Note: the PDK is modified. The flow below ran on IHP SG13G2 with a modified .lib file, in which the cells' delays, pin capacitances and power were randomly rescaled. The results are therefore not those of the original IHP SG13G2. The other PDK files (.lef, .gds, wire RC) are unchanged.

File: config.mk
export PLATFORM = ihp-sg13g2
export DESIGN_NAME = regfile_dbg_port
export DESIGN_NICKNAME = d
export VERILOG_FILES = /design/src/rtl/regfile_pkg.sv /design/src/rtl/regfile_dbg_port.sv
export SDC_FILE = /design/constraint.sdc
export NUM_CORES = 1
export LEC_CHECK = 0
export BUFFER_PORTS_ARGS = -buffer_cell sg13g2_buf_2
export CAP_MARGIN = 20
export CORE_MARGIN = 30
export CORE_UTILIZATION = 53
export CTS_CLUSTER_SIZE = 4
export DETAILED_ROUTE_END_ITERATION = 16
export LIB_FILES = /design/modified/sg13g2_stdcell_typ_1p20V_25C.lib
export PLACE_DENSITY = 0.93
export SLEW_MARGIN = 15
export SYNTH_ARGS = -nofsm -noshare
export SYNTH_HDL_FRONTEND = slang
export SYNTH_SLANG_ARGS = --single-unit
File: constraint.sdc
create_clock -name clk -period 0.8 [get_ports clk]
set_input_delay 0.16 -clock clk [delete_from_list [all_inputs] [get_ports clk]]
set_output_delay 0.16 -clock clk [all_outputs]
set_load 0.05 [all_outputs]
File: src/rtl/regfile_pkg.sv
// Shared definitions for the register-file debug port: FSM states, register
// indices, op-bus field positions and the op builder.
// Latency: n/a (declarations only). Backpressure: n/a.
package regfile_pkg;

   typedef enum logic [2:0] {
      ST_IDLE   = 3'd0,
      ST_STALL  = 3'd1,
      ST_ACCESS = 3'd2,
      ST_RESP   = 3'd3,
      ST_VERIFY = 3'd4
   } state_t;

   // Register-file slot indices; only X..S are writable.
   localparam logic [3:0] IDX_X      = 4'd0;
   localparam logic [3:0] IDX_Y      = 4'd1;
   localparam logic [3:0] IDX_A      = 4'd2;
   localparam logic [3:0] IDX_S      = 4'd3;
   localparam logic [3:0] IDX_ZERO   = 4'd4;
   localparam logic [3:0] IDX_ONE    = 4'd5;
   localparam logic [3:0] IDX_MINUS1 = 4'd6;
   localparam logic [3:0] IDX_Z      = 4'd7;
   localparam logic [3:0] IDX_NMI    = 4'd8;
   localparam logic [3:0] IDX_RST    = 4'd9;
   localparam logic [3:0] IDX_BRK    = 4'd10;

   // Op bus layout: [6]=we, [5:4]=write index, [3:0]=read index.
   localparam int WE_BIT = 6;
   localparam int WR_LSB = 4;
   localparam int RD_LSB = 0;

   // Reads always address the slot on the read field; writes also place the
   // low two index bits on the write field so the slot reads back its new value.
   function automatic logic [6:0] mk_op(input logic we, input logic [3:0] idx);
      logic [6:0] op;
      op = '0;
      op[WE_BIT] = we;
      op[WR_LSB +: 2] = we ? idx[1:0] : 2'b00;
      op[RD_LSB +: 4] = idx;
      return op;
   endfunction

endpackage

File: src/rtl/regfile_dbg_port.sv
// Debug initiator that stalls the CPU and performs one register-file read/write per request.
// Latency: accept -> stall (>=1 cycle until cpu_sync) -> access -> resp (+1 verify cycle on writes with REGFILE_DBG_VERIFY_EN).
// Backpressure: response held until resp_ready; a request offered during that handshake while stalled is taken back-to-back.
module regfile_dbg_port
   import regfile_pkg::*;
#(
   parameter int TIMEOUT = 255,
   parameter int TO_W    = 8
) (
   input  logic       clk,
   input  logic       rst_n,
   input  logic       req_valid,
   output logic       req_ready,
   input  logic       req_we,
   input  logic [3:0] req_idx,
   input  logic [7:0] req_wdata,
   output logic       resp_valid,
   input  logic       resp_ready,
   output logic [7:0] resp_data,
   output logic       resp_err,
   input  logic       cpu_sync,
   output logic       cpu_stall,
   output logic       rf_own,
   output logic [6:0] rf_op,
   output logic [7:0] rf_di,
   input  logic [7:0] rf_do
);

   // Last stall cycle index: STALL lasts at most TIMEOUT cycles.
   localparam logic [TO_W-1:0] TO_LAST = TO_W'(TIMEOUT - 1);

   state_t          state_q, state_d;
   logic            live_q;
   logic            we_q;
   logic [3:0]      idx_q;
   logic [7:0]      wdata_q;
   logic [TO_W-1:0] cnt_q;
   logic [7:0]      resp_data_q;
   logic            resp_err_q;
   logic            stall_q;

   logic req_ill;
   logic burst;
   logic accept;
   logic timeout;

   assign req_ill = req_we && (req_idx[3:2] != 2'b00);
   assign burst   = (state_q == ST_RESP) && resp_ready && req_valid && stall_q;
   assign accept  = ((state_q == ST_IDLE) && live_q && req_valid) || burst;
   assign timeout = (state_q == ST_STALL) && !cpu_sync && (cnt_q == TO_LAST);

   // State register.
   always_ff @(posedge clk or negedge rst_n) begin
      if (!rst_n) state_q <= ST_IDLE;
      else        state_q <= state_d;
   end

   // Next-state selection.
   always_comb begin
      state_d = state_q;
      case (state_q)
         ST_IDLE:   if (accept) state_d = req_ill ? ST_RESP : ST_STALL;
         ST_STALL:  begin
            if (cpu_sync)     state_d = ST_ACCESS;
            else if (timeout) state_d = ST_RESP;
         end
`ifdef REGFILE_DBG_VERIFY_EN
         ST_ACCESS: state_d = we_q ? ST_VERIFY : ST_RESP;
         ST_VERIFY: state_d = ST_RESP;
`else
         ST_ACCESS: state_d = ST_RESP;
`endif
         ST_RESP:   begin
            if (resp_ready) begin
               if (burst) state_d = req_ill ? ST_RESP : ST_ACCESS;
               else       state_d = ST_IDLE;
            end
         end
         default:   state_d = ST_IDLE;
      endcase
   end

   // Output decode; the register file is only driven while we own it.
   always_comb begin
      req_ready  = ((state_q == ST_IDLE) && live_q) || burst;
      resp_valid = (state_q == ST_RESP);
      resp_data  = resp_data_q;
      resp_err   = resp_err_q;
      cpu_stall  = stall_q;
      rf_own     = 1'b0;
      rf_op      = '0;
      rf_di      = '0;
      if (state_q == ST_ACCESS) begin
         rf_own = 1'b1;
         rf_op  = mk_op(we_q, idx_q);
         rf_di  = we_q ? wdata_q : 8'h00;
      end
`ifdef REGFILE_DBG_VERIFY_EN
      if (state_q == ST_VERIFY) begin
         rf_own = 1'b1;
         rf_op  = mk_op(1'b0, idx_q);
      end
`endif
   end

   // Request capture, stall hold, timeout counter and response registers.
   always_ff @(posedge clk or negedge rst_n) begin
      if (!rst_n) begin
         live_q      <= 1'b0;
         we_q        <= 1'b0;
         idx_q       <= '0;
         wdata_q     <= '0;
         cnt_q       <= '0;
         resp_data_q <= '0;
         resp_err_q  <= 1'b0;
         stall_q     <= 1'b0;
      end else begin
         live_q <= 1'b1;
         if (accept) begin
            we_q    <= req_we;
            idx_q   <= req_idx;
            wdata_q <= req_wdata;
            if (req_ill) begin
               resp_data_q <= 8'h00;
               resp_err_q  <= 1'b1;
            end
         end
         case (state_q)
            ST_IDLE: begin
               if (accept && !req_ill) begin
                  stall_q <= 1'b1;
                  cnt_q   <= '0;
               end
            end
            ST_STALL: begin
               cnt_q <= cnt_q + 1'b1;
               if (timeout) begin
                  stall_q     <= 1'b0;
                  resp_data_q <= 8'h00;
                  resp_err_q  <= 1'b1;
               end
            end
            ST_ACCESS: begin
               resp_data_q <= we_q ? wdata_q : rf_do;
               resp_err_q  <= 1'b0;
            end
`ifdef REGFILE_DBG_VERIFY_EN
            ST_VERIFY: begin
               if (rf_do != wdata_q) begin
                  resp_data_q <= rf_do;
                  resp_err_q  <= 1'b1;
               end
            end
`endif
            ST_RESP: begin
               if (resp_ready && !burst) stall_q <= 1'b0;
            end
            default: ;
         endcase
      end
   end

endmodule

File: ihp-sg13g2_excerpts/config.mk
# Some lines of ihp-sg13g2/config.mk
# The design's config.mk overrides what is set with ?=.
export DONT_USE_CELLS += \
sg13g2_lgcp_1 \
sg13g2_sighold \
sg13g2_slgcp_1 \
sg13g2_dfrbp_2
export CORE_MARGIN ?= 17.5
export PLACE_DENSITY ?= 0.65
export MIN_ROUTING_LAYER    ?= Metal2
export MAX_ROUTING_LAYER    ?= Metal5
File: ihp-sg13g2_excerpts/tech.lef
# Some lines of ihp-sg13g2/lef/sg13g2_tech.lef
LAYER Metal2
  TYPE ROUTING ;
  DIRECTION VERTICAL ;
  PITCH 0.48 ;
  WIDTH 0.20 ;
END Metal2
LAYER Metal3
  TYPE ROUTING ;
  DIRECTION HORIZONTAL ;
  PITCH 0.42 ;
  WIDTH 0.20 ;
END Metal3
LAYER Metal4
  TYPE ROUTING ;
  DIRECTION VERTICAL ;
  PITCH 0.48 ;
  WIDTH 0.20 ;
END Metal4
LAYER Metal5
  TYPE ROUTING ;
  DIRECTION HORIZONTAL ;
  PITCH 0.42 ;
  WIDTH 0.20 ;
END Metal5
# Some lines of ihp-sg13g2/lef/sg13g2_stdcell.lef
SITE CoreSite
  CLASS CORE ;
  SIZE 0.48 BY 3.78 ;
END CoreSite
File: ihp-sg13g2_excerpts/setRC.tcl
# Some lines of ihp-sg13g2/setRC.tcl
# Resistance in kohm and capacitance in pF, per um of wire. Final timing uses extracted values instead.
set_layer_rc -layer Metal2 -resistance 2.53519E-03 -capacitance 1.69121E-04
set_layer_rc -layer Metal3 -resistance 1.54329E-03 -capacitance 1.82832E-04
set_layer_rc -layer Metal4 -resistance 6.31424E-04 -capacitance 1.66454E-04
set_layer_rc -layer Metal5 -resistance 6.84051E-04 -capacitance 8.57431E-05
set_wire_rc -signal -resistance 2.07259E-03 -capacitance 1.73072E-04
set_wire_rc -clock -resistance 2.48603E-03 -capacitance 1.44812E-04
File: ihp-sg13g2_excerpts/modified/cells.lib
/* Modified .lib (not the original IHP SG13G2 values) */
/* Excerpt of the modified library that the flow read. Cells: for some kinds of gate, the type with
   the most instances after synthesis of run 1. Some cells of the worst setup path after layout of
   run 1 are included. Some of that path's arcs have their delay table, with only the index points
   near the path's slews and loads. The other tables are samples, cut to their first index points.
   Other cells, attributes and tables are omitted. */
/* /design/modified/sg13g2_stdcell_typ_1p20V_25C.lib (modified) */
library (sg13g2_stdcell_typ_1p20V_25C) {
  delay_model : table_lookup;
  capacitive_load_unit (1,pf);
  leakage_power_unit : "1pW";
  time_unit : "1ns";
  voltage_unit : "1V";
  input_threshold_pct_fall : 50;
  input_threshold_pct_rise : 50;
  nom_voltage : 1.2;
  output_threshold_pct_fall : 50;
  output_threshold_pct_rise : 50;
  slew_lower_threshold_pct_fall : 20;
  slew_lower_threshold_pct_rise : 20;
  slew_upper_threshold_pct_fall : 80;
  slew_upper_threshold_pct_rise : 80;
  power_lut_template (POWER_7x7ds1) {
    variable_1 : input_transition_time;
    variable_2 : total_output_net_capacitance;
  }
  lu_table_template (TIMING_DELAY_7x7ds1) {
    variable_1 : input_net_transition;
    variable_2 : total_output_net_capacitance;
  }
  power_lut_template (passive_POWER_7x1ds1) {
    variable_1 : input_transition_time;
  }
  cell (sg13g2_a21oi_1) {
    area : 9.072;
    cell_leakage_power : 73.2653;
    pin (Y) {
      direction : "output";
      function : "!((A1*A2)+B1)";
      timing () {
        related_pin : "A1";
        timing_sense : negative_unate;
        timing_type : combinational;
        cell_rise (TIMING_DELAY_7x7ds1) {
          index_1 ("0.0186, 0.0966");
          index_2 ("0.001, 0.0234, 0.039");
          values ( \
            "0.0243933, 0.0929256, 0.139743", \
            "0.0377769, 0.109804, 0.156842" \
          );
        }
      }
    }
    pin (A1) {
      direction : "input";
      capacitance : 0.002381;
    }
    pin (A2) {
      direction : "input";
      capacitance : 0.0024091;
    }
    pin (B1) {
      direction : "input";
      capacitance : 0.00227385;
    }
  }
  cell (sg13g2_and2_1) {
    area : 9.072;
    cell_leakage_power : 48.1635;
    pin (X) {
      direction : "output";
      function : "(A*B)";
      timing () {
        related_pin : "B";
        timing_sense : positive_unate;
        timing_type : combinational;
        cell_rise (TIMING_DELAY_7x7ds1) {
          index_1 ("0.0186, 0.0966, 0.174");
          index_2 ("0.001, 0.0234");
          values ( \
            "0.0474791, 0.0936037", \
            "0.0681939, 0.114847", \
            "0.0823162, 0.129772" \
          );
        }
      }
      internal_power () {
        related_pin : "B";
        rise_power (POWER_7x7ds1) {
          index_1 ("0.0186, 0.0966");
          index_2 ("0.001, 0.0234");
          values ( \
            "0.0105686, 0.0111129", \
            "0.0102351, 0.0107224" \
          );
        }
      }
    }
    pin (A) {
      direction : "input";
      capacitance : 0.00244086;
    }
    pin (B) {
      direction : "input";
      capacitance : 0.00243468;
    }
  }
  cell (sg13g2_and2_2) {
    area : 10.8864;
    pin (X) {
      direction : "output";
      function : "(A*B)";
      timing () {
        related_pin : "A";
        timing_sense : positive_unate;
        timing_type : combinational;
        cell_rise (TIMING_DELAY_7x7ds1) {
          index_1 ("0.0186, 0.0966, 0.174");
          index_2 ("0.001, 0.0468");
          values ( \
            "0.0549941, 0.107138", \
            "0.0793561, 0.132064", \
            "0.0967929, 0.150776" \
          );
        }
      }
    }
    pin (A) {
      direction : "input";
      capacitance : 0.00243709;
    }
    pin (B) {
      direction : "input";
      capacitance : 0.00245109;
    }
  }
  cell (sg13g2_buf_1) {
    area : 7.2576;
    cell_leakage_power : 40.8173;
    pin (X) {
      direction : "output";
      function : "A";
    }
    pin (A) {
      direction : "input";
      capacitance : 0.00212759;
    }
  }
  cell (sg13g2_buf_2) {
    area : 9.072;
    pin (X) {
      direction : "output";
      function : "A";
      timing () {
        related_pin : "A";
        timing_sense : positive_unate;
        timing_type : combinational;
        cell_rise (TIMING_DELAY_7x7ds1) {
          index_1 ("0.0186, 0.0966, 0.174");
          index_2 ("0.001, 0.0468, 0.078");
          values ( \
            "0.0325196, 0.0731972, 0.0985809", \
            "0.0542349, 0.0955393, 0.120895", \
            "0.0682851, 0.110449, 0.135844" \
          );
        }
      }
    }
    pin (A) {
      direction : "input";
      capacitance : 0.0024621;
    }
  }
  cell (sg13g2_buf_4) {
    area : 14.5152;
    pin (X) {
      direction : "output";
      function : "A";
      timing () {
        related_pin : "A";
        timing_sense : positive_unate;
        timing_type : combinational;
        cell_rise (TIMING_DELAY_7x7ds1) {
          index_1 ("0.0186, 0.0966");
          index_2 ("0.001, 0.0936, 0.156");
          values ( \
            "0.0411004, 0.0849538, 0.110487", \
            "0.065286, 0.109825, 0.135225" \
          );
        }
      }
    }
    pin (A) {
      direction : "input";
      capacitance : 0.00348002;
    }
  }
  cell (sg13g2_dfrbpq_1) {
    area : 48.9888;
    cell_leakage_power : 255.258;
    pin (Q) {
      direction : "output";
      function : "IQ";
      timing () {
        related_pin : "CLK";
        timing_sense : non_unate;
        timing_type : rising_edge;
        cell_fall (TIMING_DELAY_7x7ds1) {
          index_1 ("0.0186, 0.0966, 0.174");
          index_2 ("0.001, 0.0234");
          values ( \
            "0.0879424, 0.119197", \
            "0.10938, 0.140706", \
            "0.123791, 0.155101" \
          );
        }
      }
    }
    pin (CLK) {
      direction : "input";
      capacitance : 0.00224344;
      internal_power () {
        rise_power (passive_POWER_7x1ds1) {
          index_1 ("0.0186, 0.0966");
          values ( \
            "0.0125934, 0.012153" \
          );
        }
      }
    }
    pin (D) {
      direction : "input";
      capacitance : 0.00114989;
    }
    pin (RESET_B) {
      direction : "input";
      capacitance : 0.00412019;
    }
    ff (IQ,IQN) {
      clear : "RESET_B'";
      clocked_on : "CLK";
      next_state : "D";
    }
  }
  cell (sg13g2_inv_1) {
    area : 5.4432;
    cell_leakage_power : 32.7617;
    pin (Y) {
      direction : "output";
      function : "!(A)";
    }
    pin (A) {
      direction : "input";
      capacitance : 0.00286745;
    }
  }
  cell (sg13g2_inv_2) {
    area : 7.2576;
    pin (Y) {
      direction : "output";
      function : "!(A)";
      timing () {
        related_pin : "A";
        timing_sense : negative_unate;
        timing_type : combinational;
        cell_rise (TIMING_DELAY_7x7ds1) {
          index_1 ("0.0186, 0.0966, 0.174");
          index_2 ("0.001, 0.0468");
          values ( \
            "0.0107291, 0.0505813", \
            "0.0201981, 0.0760296", \
            "0.0247959, 0.096063" \
          );
        }
      }
    }
    pin (A) {
      direction : "input";
      capacitance : 0.00567488;
    }
  }
  cell (sg13g2_mux2_1) {
    area : 18.144;
    cell_leakage_power : 98.5356;
    pin (X) {
      direction : "output";
      function : "(!S*A0)+(S*A1)";
      timing () {
        related_pin : "A0";
        timing_sense : positive_unate;
        timing_type : combinational;
        cell_rise (TIMING_DELAY_7x7ds1) {
          index_1 ("0.0186, 0.0966, 0.174");
          index_2 ("0.001, 0.0234");
          values ( \
            "0.0769849, 0.1458", \
            "0.111591, 0.18073", \
            "0.13514, 0.20515" \
          );
        }
      }
      internal_power () {
        related_pin : "S";
        rise_power (POWER_7x7ds1) {
          index_1 ("0.0186, 0.0966");
          index_2 ("0.001, 0.0234");
          values ( \
            "0.0132521, 0.0138078", \
            "0.0131187, 0.0136462" \
          );
        }
      }
    }
    pin (A0) {
      direction : "input";
      capacitance : 0.00278055;
    }
    pin (A1) {
      direction : "input";
      capacitance : 0.00288461;
    }
    pin (S) {
      direction : "input";
      capacitance : 0.00505031;
    }
  }
  cell (sg13g2_nand2_1) {
    area : 7.2576;
    cell_leakage_power : 29.2484;
    pin (Y) {
      direction : "output";
      function : "!(A*B)";
    }
    pin (A) {
      direction : "input";
      capacitance : 0.00227988;
    }
    pin (B) {
      direction : "input";
      capacitance : 0.00235271;
    }
  }
  cell (sg13g2_nand2_2) {
    area : 10.8864;
    pin (Y) {
      direction : "output";
      function : "!(A*B)";
      timing () {
        related_pin : "A";
        timing_sense : negative_unate;
        timing_type : combinational;
        cell_fall (TIMING_DELAY_7x7ds1) {
          index_1 ("0.0186, 0.0966, 0.174");
          index_2 ("0.001, 0.0468");
          values ( \
            "0.016933, 0.0783771", \
            "0.0296852, 0.10363", \
            "0.0368802, 0.125564" \
          );
        }
      }
    }
    pin (A) {
      direction : "input";
      capacitance : 0.00441738;
    }
    pin (B) {
      direction : "input";
      capacitance : 0.00451337;
    }
  }
  cell (sg13g2_nor2_1) {
    area : 7.2576;
    cell_leakage_power : 43.9495;
    pin (Y) {
      direction : "output";
      function : "!(A+B)";
      timing () {
        related_pin : "A";
        timing_sense : negative_unate;
        timing_type : combinational;
        cell_rise (TIMING_DELAY_7x7ds1) {
          index_1 ("0.0186, 0.0966");
          index_2 ("0.001, 0.0234");
          values ( \
            "0.0247493, 0.102021", \
            "0.0387103, 0.120384" \
          );
        }
      }
    }
    pin (A) {
      direction : "input";
      capacitance : 0.00325353;
    }
    pin (B) {
      direction : "input";
      capacitance : 0.00312339;
    }
  }
  cell (sg13g2_o21ai_1) {
    area : 9.072;
    cell_leakage_power : 91.1808;
    pin (Y) {
      direction : "output";
      function : "!((A1+A2)*B1)";
      timing () {
        related_pin : "A1";
        timing_sense : negative_unate;
        timing_type : combinational;
        cell_rise (TIMING_DELAY_7x7ds1) {
          index_1 ("0.0186, 0.0966, 0.174");
          index_2 ("0.001, 0.0234, 0.039");
          values ( \
            "0.0554784, 0.18561, 0.274717", \
            "0.0791391, 0.212507, 0.301848", \
            "0.0945237, 0.235525, 0.325193" \
          );
        }
      }
    }
    pin (A1) {
      direction : "input";
      capacitance : 0.00289953;
    }
    pin (A2) {
      direction : "input";
      capacitance : 0.00287292;
    }
    pin (B1) {
      direction : "input";
      capacitance : 0.00276028;
    }
  }
  cell (sg13g2_or2_1) {
    area : 9.072;
    cell_leakage_power : 71.2349;
    pin (X) {
      direction : "output";
      function : "(A+B)";
      timing () {
        related_pin : "A";
        timing_sense : positive_unate;
        timing_type : combinational;
        cell_rise (TIMING_DELAY_7x7ds1) {
          index_1 ("0.0186, 0.0966, 0.174");
          index_2 ("0.001, 0.0234, 0.039");
          values ( \
            "0.042275, 0.0917557, 0.124331", \
            "0.0701478, 0.120021, 0.152636", \
            "0.0881227, 0.138648, 0.171232" \
          );
        }
      }
    }
    pin (A) {
      direction : "input";
      capacitance : 0.00281437;
    }
    pin (B) {
      direction : "input";
      capacitance : 0.00261872;
    }
  }
  cell (sg13g2_tiehi) {
    area : 7.2576;
    cell_leakage_power : 44.7109;
    pin (L_HI) {
      direction : "output";
      function : "1";
    }
  }
}
# results with the modified .lib
The excerpt's cells in the synthesized netlist of run 1 --
Cells by type:
- dfrbpq_1 | number 34, total area 1665.6 µm²
- and2_1 | number 19, total area 172.4 µm²
- nand2_1 | number 18, total area 130.6 µm²
- a21oi_1 | number 17, total area 154.2 µm²
- mux2_1 | number 14, total area 254.0 µm²
- o21ai_1 | number 11, total area 99.8 µm²
- nor2_1 | number 10, total area 72.6 µm²
- inv_1 | number 7, total area 38.1 µm²
- buf_1 | number 3, total area 21.8 µm²
- nand2_2 | number 2, total area 21.8 µm²
- buf_2 | number 1, total area 9.1 µm²
- or2_1 | number 1, total area 9.1 µm²
- tiehi | number 1, total area 7.3 µm²
- other types (13) | number 49, total area 549.7 µm²
- all cells | number 187, total area 3206.0 µm²

Worst setup path after layout of run 1, arc by arc --
Extracted parasitics: loads include the wires, and delays are computed at the effective capacitance, not at the whole load.
Launch: kind register to output, launch clock arrival 0.1153 ns
Arcs:
- dfrbpq_1 | timing arc CLK->Q, transitions rise->fall, input wire delay 0.0000 ns, input slew 0.0209 ns, fanout 2, output load 0.0108 pF, cell delay 0.1022 ns, output arrival 0.2174 ns
- inv_2 | timing arc A->Y, transitions fall->rise, input wire delay 0.0001 ns, input slew 0.0237 ns, fanout 4, output load 0.0205 pF, cell delay 0.0286 ns, output arrival 0.2462 ns
- nand2_2 | timing arc A->Y, transitions rise->fall, input wire delay 0.0002 ns, input slew 0.0288 ns, fanout 2, output load 0.0102 pF, cell delay 0.0312 ns, output arrival 0.2776 ns
- inv_2 | timing arc A->Y, transitions fall->rise, input wire delay 0.0001 ns, input slew 0.0260 ns, fanout 8, output load 0.0362 pF, cell delay 0.0430 ns, output arrival 0.3207 ns
- and2_2 | timing arc A->X, transitions rise->rise, input wire delay 0.0002 ns, input slew 0.0478 ns, fanout 5, output load 0.0218 pF, cell delay 0.0877 ns, output arrival 0.4086 ns
- buf_2 | timing arc A->X, transitions rise->rise, input wire delay 0.0005 ns, input slew 0.0406 ns, fanout 6, output load 0.0188 pF, cell delay 0.0545 ns, output arrival 0.4635 ns
- and2_1 | timing arc B->X, transitions rise->rise, input wire delay 0.0001 ns, input slew 0.0283 ns, fanout 1, output load 0.0100 pF, cell delay 0.0685 ns, output arrival 0.5321 ns
- buf_4 | timing arc A->X, transitions rise->rise, input wire delay 0.0002 ns, input slew 0.0348 ns, fanout 1, output load 0.0607 pF, cell delay 0.0734 ns, output arrival 0.6056 ns
End of the path: arrival time 0.6074 ns, required time 0.6400 ns, path slack 0.0326 ns

# results with the modified .lib
==> run summary, run 1 <==
status: complete, no violations
Rel. slew slack: 0.897
pwr/cell area: 1930 nW/um2
I/O Pins: 54
Starting Density: 0.549
#FFs+latches synth: 34
Metal4 WL: 196 um
DRC: 0
area of the die: 19000 um2
final core occ: 0.680
Die Height: 138 um
Layout Cells excl Fill: 267
worst reg2reg startpoint: cnt_q[2]
Setup CP Type: reg -> out
first-pass iteration count of the detailed router: 4
worst slew pin tran: 0.259 ns
CP max FO: 8
Synth Instances: 187
vias in the first global route: 1566
Layout area overhead: 23.8%
setup TNS: 0 ns
top cells by area, synth: dfrbpq_1 (52%), mux2_1 (7.9%), and2_1 (5.4%)
Avg WL per Cell: 27.3 um
final worst slack: 0.0326 ns
Syn Area/Cell: 17.1 um2
filler cell count: 295
pins over their fanout limit: 0
H-tree Lvls: 3
Root Driver: buf_4
Hold Buf Count CTS: 0
Peak VDD IR: 18.5 mV
Clock Tree Buf Depth: 2
Commonest cells post-synth: dfrbpq_1 (34), and2_1 (19), nand2_1 (18), a21oi_1 (17), mux2_1 (14)
first-pass GRT wire length: 10.9 mm
share of layout cells above drive strength 1: 0.292
Peak Freq: 1.30 GHz
top-count cell post-synth: dfrbpq_1
Die W: 138 um
final WL: 7.30 mm
Primary FF master, synth: dfrbpq_1
startpoint types: flop
Vias: 1600
hold crit path type: in -> async
# setup viols final: 0
Seq/Total Area, Yosys: 0.520
Leak: 92.2 nW
Syn Nets: 213
GR Util All Layers: 0.0516
Mapped Area: 3210 um2
Vias/cell: 5.99
num tapcells: 0
distinct cell type count after synthesis: 26
Remaining Overflow, GRT: 0
WL Metal2: 4.22 mm
clk slew on worst S/H paths: 0.02 ns
Placed Cells: 250
latest clock arrival within the worst-skew pair: 0.12 ns
post-route ant nets: 0
worst endpoint required time: 0.64 ns
sequential cell area: 1670 um2
area taken by multi-input logic gates: 1420 um2
critical path arrival: 0.61 ns
clock buffer count from CTS: 9
Clock Sinks: 34
Final Slew Violations: 0
# rows: 20
I/O Buffers: 53
Placer Congestion: 0.520
number of diodes: 0
core area: 5840 um2
CTS tree: built
final hold violations: 0
max_cap viols: 0
Final Cycle Share: 0.959
top-area cell type share of the netlist area: 0.520
Synth area leader: dfrbpq_1
Syn. warnings: 1
HPWL Detailed: 5.77 mm
worst slack at placement: 0.0703 ns
largest net degree at the start of global routing: 9
drt initial violations: 121
Final Skew: 0.00265 ns
Max Used Layer: Metal5
CP Capture Type: output pin
Metal3 wire len: 2.88 mm
fin nets: 289
Worst Setup SP: state_q[0]
initial antenna violation count: 0
Tmin final: 0.767 ns
[logic make-up after synthesis]
logic type / after synthesis / synth area share
AO/OA/AOI/OAI: 43 / 0.139
buffers and inverters: 13 / 0.0362
flip-flops: 34 / 0.520
multiplexers: 14 / 0.0792
other: 1 / 0.00226
AND/OR/NAND/NOR: 82 / 0.224
[routing by layer]
| layer | up-vias | GRT usage |
|---|---|---|
| Metal1 | 825 | - |
| Metal4 | 2 | 0 |
| Metal5 | - | 0 |
| Metal3 | 49 | 0.0712 |
| Metal2 | 724 | 0.144 |
[cells in the final DEF (no fill, tap or decap), drive strengths merged, types with 3 or more instances in the layout]
| master | Yosys | routed |
|---|---|---|
| dfrbpq | 34 | 34 |
| nor2 | 10 | 10 |
| a21oi | 17 | 17 |
| nor3 | 5 | 5 |
| inv | 7 | 7 |
| mux2 | 14 | 14 |
| nand3 | 5 | 5 |
| buf | 6 | 86 |
| and2 | 19 | 19 |
| nor2b | 3 | 3 |
| nand2b | 12 | 12 |
| a21o | 11 | 11 |
| nand2 | 20 | 20 |
| nand4 | 3 | 3 |
| o21ai | 11 | 11 |
[sequential cells by signal, summed over array words and instances (netlist names)]
signal and cells:
cnt_q 8, cpu_stall 1, idx_q 4, live_q 1, resp_data 8, resp_err 1
state_q 2, wdata_q 8, we_q 1
[where the power goes]
part | switching [mW] | total, mW | internal [mW]
combinational | 1.51 | 2.65 | 1.14
sequential | 0.357 | 4.14 | 3.78
clock | 0.367 | 0.895 | 0.528
[per-stage QoR]
stage / instance area [um2] / hold slack (ns) / total power, mW
after floorplan: 3210 / 0.160 / 6.00
after global placement: 3740 / 0.159 / 6.64
after detailed placement: 3740 / 0.160 / 6.74
after CTS: 3920 / 0.155 / 7.66
after global routing: 3970 / 0.155 / 8.01
final: 3970 / 0.160 / 7.68
[final timing paths]
path                                endpoint  slack [ns]  cells past startpoint
worst max-delay path                rf_di[1]        0.03                      7
worst min-delay path                  live_q        0.16                      1
worst max register to register  resp_data[7]        0.09                      4
worst min register to register  resp_data[5]        0.16                      1
max in group asynchronous       resp_data[4]        0.44                      3
min in group clk                resp_data[5]        0.16                      1
[cell type report]
class | instances | area share
inverter | 7 | 0.0105
sequential | 34 | 0.420
timing repair buffer | 71 | 0.164
multi-input combinational | 139 | 0.357
tie | 1 | 0.00183
clock buffer | 15 | 0.0466
[worst max-delay path: stages, from the launching register on]
cell and delay, ns:
dfrbpq_1 0.10, inv_2 0.03, nand2_2 0.03, inv_2 0.04, and2_2 0.09, buf_2 0.05, and2_1 0.07, buf_4 0.07
[timing repair]
item,in CTS,in global routing
setup buffers,0,2
hold endpoints to repair,0,0
cloned,0,0
gates resized for setup,1,7
pin swaps,0,1
endpoints found under the setup margin,5,5
No activity file was read; power rests on OpenSTA's default activity.
==> run 2, diff against run 1 <==
--- a/config.mk
+++ b/config.mk
@@ -8,11 +8,11 @@
 export BUFFER_PORTS_ARGS = -buffer_cell sg13g2_buf_2
 export CAP_MARGIN = 20
 export CORE_MARGIN = 30
-export CORE_UTILIZATION = 53
+export CORE_UTILIZATION = 30
 export CTS_CLUSTER_SIZE = 4
 export DETAILED_ROUTE_END_ITERATION = 16
 export LIB_FILES = /design/modified/sg13g2_stdcell_typ_1p20V_25C.lib
-export PLACE_DENSITY = 0.93
+export PLACE_DENSITY = 0.62
 export SLEW_MARGIN = 15
 export SYNTH_ARGS = -nofsm -noshare
 export SYNTH_HDL_FRONTEND = slang
# results with the modified .lib
==> run summary, run 2 (synthesis results as in run 1) <==
initial antenna violation count: 0 (unchanged)
fin nets: 287 (was 289)
final hold violations: 0 (unchanged)
Worst setup endpoint: rf_di[4] (was rf_di[1])
Vias: 1503 (was 1600)
Starting Density: 0.306 (was 0.549)
Placed Cells: 250 (unchanged)
Layout Cells excl Fill: 265 (was 267)
CTS tree: built (unchanged)
FF-to-FF setup slack: 0.12 ns (was 0.09 ns)
commonest non-fill, non-tap cell in the layout: buf_2 (unchanged)
max_cap viols: 0 (unchanged)
final worst slack: 0.0461 ns (was 0.0326 ns)
Leak: 310 nW (was 92.2 nW)
worst reg2reg startpoint: state_q[0] (was cnt_q[2])
clk slew on worst S/H paths: 0.02 ns (about the same)
Placer Congestion: 0.512 (was 0.520)
critical path arrival: 0.59 ns (was 0.61 ns)
Layout area overhead: 23.7% (was 23.8%)
num tapcells: 0 (unchanged)
CP max FO: 8 (unchanged)
# rows: 27 (was 20)
post-route ant nets: 0 (unchanged)
Die W: 163 um (was 138 um)
pwr/cell area: 1930 nW/um2 (about the same)
Tmin final: 0.754 ns (was 0.767 ns)
drt initial violations: 50 (was 121)
status: complete, no violations (unchanged)
Setup CP Type: reg -> out (unchanged)
Die Height: 163 um (was 138 um)
Reg2Reg Depth: 6 (was 4)
final WL: 7.18 mm (was 7.30 mm)
# setup viols final: 0 (unchanged)
Root Driver: buf_4 (unchanged)
Final Cycle Share: 0.942 (was 0.959)
first-pass iteration count of the detailed router: 3 (was 4)
Clock Sinks: 34 (unchanged)
CP Capture Type: output pin (unchanged)
clock buffer count from CTS: 9 (unchanged)
vias in the first global route: 1616 (was 1566)
core area: 10500 um2 (was 5840 um2)
Remaining Overflow, GRT: 0 (unchanged)
I/O Pins: 54 (unchanged)
Peak VDD IR: 19.4 mV (was 18.5 mV)
Clock Tree Buf Depth: 2 (unchanged)
HPWL Detailed: 5.79 mm (was 5.77 mm)
startpoint types: flop (unchanged)
hold crit path type: in -> async (unchanged)
Worst Setup SP: state_q[1] (was state_q[0])
area of the die: 26700 um2 (was 19000 um2)
worst r2r dst: wdata_q[1] (was resp_data[7])
largest net degree at the start of global routing: 9 (unchanged)
Peak Freq: 1.33 GHz (was 1.30 GHz)
final core occ: 0.378 (was 0.680)
GR Util All Layers: 0.0362 (was 0.0516)
Avg WL per Cell: 27.1 um (was 27.3 um)
latest clock arrival within the worst-skew pair: 0.12 ns (about the same)
first-pass GRT wire length: 10.5 mm (was 10.9 mm)
worst slack at placement: 0.0875 ns (was 0.0703 ns)
worst endpoint required time: 0.64 ns (about the same)
Final Skew: 0.00298 ns (was 0.00265 ns)
DRC: 0 (unchanged)
worst slew pin tran: 0.171 ns (was 0.259 ns)
H-tree Lvls: 3 (unchanged)
filler cell count: 696 (was 295)
Vias/cell: 5.67 (was 5.99)
Final Slew Violations: 0 (unchanged)
I/O Buffers: 53 (unchanged)
number of diodes: 0 (unchanged)
pins over their fanout limit: 0 (unchanged)
Rel. slew slack: 0.932 (was 0.897)
commonest cells after routing, fill and taps aside: buf_2 (53), dfrbpq_1 (33), nand2_1 (18), and2_1 (18) (was buf_2 (56), dfrbpq_1 (33), nand2_1 (18), and2_1 (18), a21oi_1 (17))
share of layout cells above drive strength 1: 0.291 (was 0.292)
==> run 2: worst min path at each step <==
stage               cells past startpoint    startpoint           end
floorplan                               2      cnt_q[3]      cnt_q[3]
global placement                        1  resp_data[1]  resp_data[1]
detailed placement                      1  resp_data[2]  resp_data[2]
CTS                                     1         rst_n    wdata_q[5]
global route                            1         rst_n    wdata_q[5]
finish                                  1         rst_n    wdata_q[5]
==> run 2: repair_timing <==
action | CTS | global route
resized for setup | 1 | 11
setup buffers | 0 | 0
hold buffers | 0 | 0
endpoints found under the setup margin | 7 | 7
hold endpoints to repair | 0 | 0
==> run 2: layer usage <==
metal   vias up  wire length (um)  GRT usage
Metal1      827                 -          -
Metal2      659              4140     0.0931
Metal3       17              2990     0.0559
Metal4        0                45          0
Metal5        -                 0          0
==> run 2: area by class of cell <==
type,count,area (um2),area share
repair buffers,69,644,0.162
inverters,7,41.7,0.0105
flip-flops and latches,34,1670,0.421
tie cells,1,7.26,0.00183
multi-input cells,139,1420,0.358
clock buffers,15,185,0.0467
==> run 2: power by group <==
part	internal, mW	switching, mW
Clock	0.528	0.379
Sequential	3.78	0.356
Combinational	1.14	1.45
Total	5.45	2.19
==> run 2: stage by stage <==
step / total power [mW] / setup TNS (ns) / hold slack [ns] / area [um2]
after detailed placement: 6.73 / 0 / 0.160 / 3730
after CTS: 7.66 / 0 / 0.159 / 3920
after global placement: 6.70 / 0 / 0.159 / 3730
after global routing: 8.00 / -0.00171 / 0.157 / 3960
after floorplan: 6.00 / 0 / 0.160 / 3210
final: 7.63 / 0 / 0.161 / 3960
==> run 2: worst max-delay path, stage by stage (launching register included) <==
cell	delay, ns
dfrbpq_2	0.12
nand2_2	0.04
inv_2	0.04
and2_2	0.08
buf_4	0.06
and2_1	0.06
buf_4	0.07
==> run 3, diff against run 2 <==
--- a/config.mk
+++ b/config.mk
@@ -7,12 +7,14 @@
 export LEC_CHECK = 0
 export BUFFER_PORTS_ARGS = -buffer_cell sg13g2_buf_2
 export CAP_MARGIN = 20
+export CELL_PAD_IN_SITES_DETAIL_PLACEMENT = 1
+export CELL_PAD_IN_SITES_GLOBAL_PLACEMENT = 1
 export CORE_MARGIN = 30
 export CORE_UTILIZATION = 30
 export CTS_CLUSTER_SIZE = 4
 export DETAILED_ROUTE_END_ITERATION = 16
 export LIB_FILES = /design/modified/sg13g2_stdcell_typ_1p20V_25C.lib
-export PLACE_DENSITY = 0.62
+export PLACE_DENSITY = 0.73
 export SLEW_MARGIN = 15
 export SYNTH_ARGS = -nofsm -noshare
 export SYNTH_HDL_FRONTEND = slang
# results with the modified .lib
==> run summary, run 3 (synthesis results as in run 1) <==
startpoint types: flop (unchanged)
critical path arrival: 0.57 ns (was 0.59 ns)
max_cap viols: 0 (unchanged)
worst reg2reg startpoint: state_q[0] (unchanged)
Tmin final: 0.729 ns (was 0.754 ns)
share of layout cells above drive strength 1: 0.291 (about the same)
Die Height: 163 um (unchanged)
Reg2Reg Depth: 6 (unchanged)
CTS tree: built (unchanged)
final hold violations: 0 (unchanged)
Placer Congestion: 0.507 (was 0.512)
power share of the clock group: 0.116 (was 0.119)
Switch Pwr: 2.23 mW (was 2.19 mW)
Slowest-stage cell, CP: dfrbpq_2 (unchanged)
commonest non-fill, non-tap cell in the layout: buf_2 (unchanged)
num tapcells: 0 (unchanged)
Avg WL per Cell: 29.0 um (was 27.1 um)
Clock Tree Buf Depth: 2 (unchanged)
final worst slack: 0.0710 ns (was 0.0461 ns)
clock buffer count from CTS: 9 (unchanged)
Die W: 163 um (unchanged)
I/O Buffers: 53 (unchanged)
RSZ-0062 raised after global routing: no
worst r2r dst: wdata_q[5] (was wdata_q[1])
largest net degree at the start of global routing: 9 (unchanged)
Layout area overhead: 24.4% (was 23.7%)
Final Cycle Share: 0.911 (was 0.942)
Leak: 290 nW (was 310 nW)
latest clock arrival within the worst-skew pair: 0.12 ns (about the same)
Remaining Overflow, GRT: 0 (unchanged)
Placed Cells: 252 (was 250)
Vias/cell: 5.82 (was 5.67)
# rows: 27 (unchanged)
Starting Density: 0.306 (unchanged)
FF-to-FF setup slack: 0.13 ns (was 0.12 ns)
Layout Cells excl Fill: 268 (was 265)
worst-path cell chain: inv_2 -> nand2_2 -> inv_2 -> and2_2 -> buf_4 -> and2_1 -> buf_4 (was nand2_2 -> inv_2 -> and2_2 -> buf_4 -> and2_1 -> buf_4)
filler cell count: 768 (was 696)
commonest cells after routing, fill and taps aside: buf_2 (53), dfrbpq_1 (32), nand2_1 (18), and2_1 (18) (was buf_2 (53), dfrbpq_1 (33), nand2_1 (18), and2_1 (18))
Hold Slack: 0.161 ns (about the same)
I/O Pins: 54 (unchanged)
fin nets: 290 (was 287)
vias in the first global route: 1663 (was 1616)
Comb pwr share: 0.344 (was 0.340)
worst slew pin tran: 0.200 ns (was 0.171 ns)
post-route ant nets: 0 (unchanged)
Final Skew: 0.00237 ns (was 0.00298 ns)
CP max FO: 8 (unchanged)
Rel. slew slack: 0.920 (was 0.932)
Root Driver: buf_4 (unchanged)
final WL: 7.77 mm (was 7.18 mm)
number of diodes: 0 (unchanged)
Worst setup endpoint: rf_di[3] (was rf_di[4])
clk slew on worst S/H paths: 0.02 ns (about the same)
Net Sw Frac: 0.290 (was 0.287)
Worst Setup SP: state_q[0] (was state_q[1])
Vias: 1560 (was 1503)
critical path's largest stage delay: 0.11 ns (was 0.12 ns)
core area: 10500 um2 (unchanged)
H-tree Lvls: 3 (unchanged)
Peak Freq: 1.37 GHz (was 1.33 GHz)
setup TNS: 0 ns (unchanged)
Clock Sinks: 34 (unchanged)
# setup viols final: 0 (unchanged)
Peak VDD IR: 10.8 mV (was 19.4 mV)
first-pass GRT wire length: 11.7 mm (was 10.5 mm)
first-pass iteration count of the detailed router: 4 (was 3)
Final Slew Violations: 0 (unchanged)
pins over their fanout limit: 0 (unchanged)
HPWL Detailed: 6.37 mm (was 5.79 mm)
GR Util All Layers: 0.0404 (was 0.0362)
Setup CP Type: reg -> out (unchanged)
CP Capture Type: output pin (unchanged)
drt initial violations: 99 (was 50)
worst endpoint required time: 0.64 ns (about the same)
area of the die: 26700 um2 (unchanged)
hold crit path type: in -> async (unchanged)
DRC: 0 (unchanged)
initial antenna violation count: 0 (unchanged)
worst slack at placement: 0.0843 ns (was 0.0875 ns)
status: complete, no violations (unchanged)
Seq pwr share: 0.540 (was 0.542)
pwr/cell area: 1930 nW/um2 (about the same)
Cell Int Power: 5.46 mW (was 5.45 mW)
[run 3: cell types whose count changed in the layout (fill, tap and decap cells not counted), sizes merged]
cell | previous run | this run
buf | 84 | 87
[run 3: layout make-up]
class                   instances  area (um2)  share of cell area
flip-flops and latches         34        1670               0.419
multi-input cells             139        1420               0.356
repair buffers                 72         666               0.167
clock buffers                  15         185              0.0464
inverters                       7        41.7              0.0105
tie cells                       1        7.26             0.00182
[run 3: power groups by stage]
stage          sequential, mW  clock (mW)  combinational, mW
2_1_floorplan            4.33           0               1.67
3_3_place_gp             4.17           0               2.56
3_5_place_dp             4.18           0               2.61
4_1_cts                  4.17       0.921               2.65
5_1_grt                  4.24       0.990               2.88
6_report                 4.15       0.895               2.64
[run 3: repair_timing]
action / CTS / global route
resized for setup: 9 / 4
gates cloned: 0 / 0
setup endpoints to repair: 7 / 11
setup buffers: 0 / 1
hold buffers: 0 / 0
pin swaps: 0 / 0
[run 3: critical path: cells and delay by family, from the launching register on]
| family | cells | cell delay, ns |
|---|---|---|
| buffers and inverters | 4 | 0.18 |
| flip-flops | 1 | 0.11 |
| AND/OR/NAND/NOR | 3 | 0.17 |
[run 3: how the worst min path moves through the flow]
stage	from	end	slack, ns	cells past startpoint
floorplan	cnt_q[3]	cnt_q[3]	0.16	2
global placement	resp_data[1]	resp_data[1]	0.16	1
detailed placement	resp_data[6]	resp_data[6]	0.16	1
CTS	rst_n	resp_data[2]	0.16	1
global route	rst_n	resp_data[3]	0.16	1
finish	rst_n	resp_data[2]	0.16	1
[run 3: metal layers]
metal | vias to the layer above | GRT usage | routed length, um
Metal1 | 826 | - | -
Metal2 | 721 | 0.112 | 4760
Metal5 | - | 0 | 0
Metal3 | 13 | 0.0562 | 2960
Metal4 | 0 | 0 | 51
[run 3: stage by stage]
stage / area [um2] / total power [mW] / utilization
6_report: 3990 / 7.69 / 0.380
5_1_grt: 3990 / 8.12 / 0.380
4_1_cts: 3970 / 7.74 / 0.379
3_5_place_dp: 3740 / 6.79 / 0.357
3_3_place_gp: 3740 / 6.73 / 0.357
2_1_floorplan: 3210 / 6.00 / -
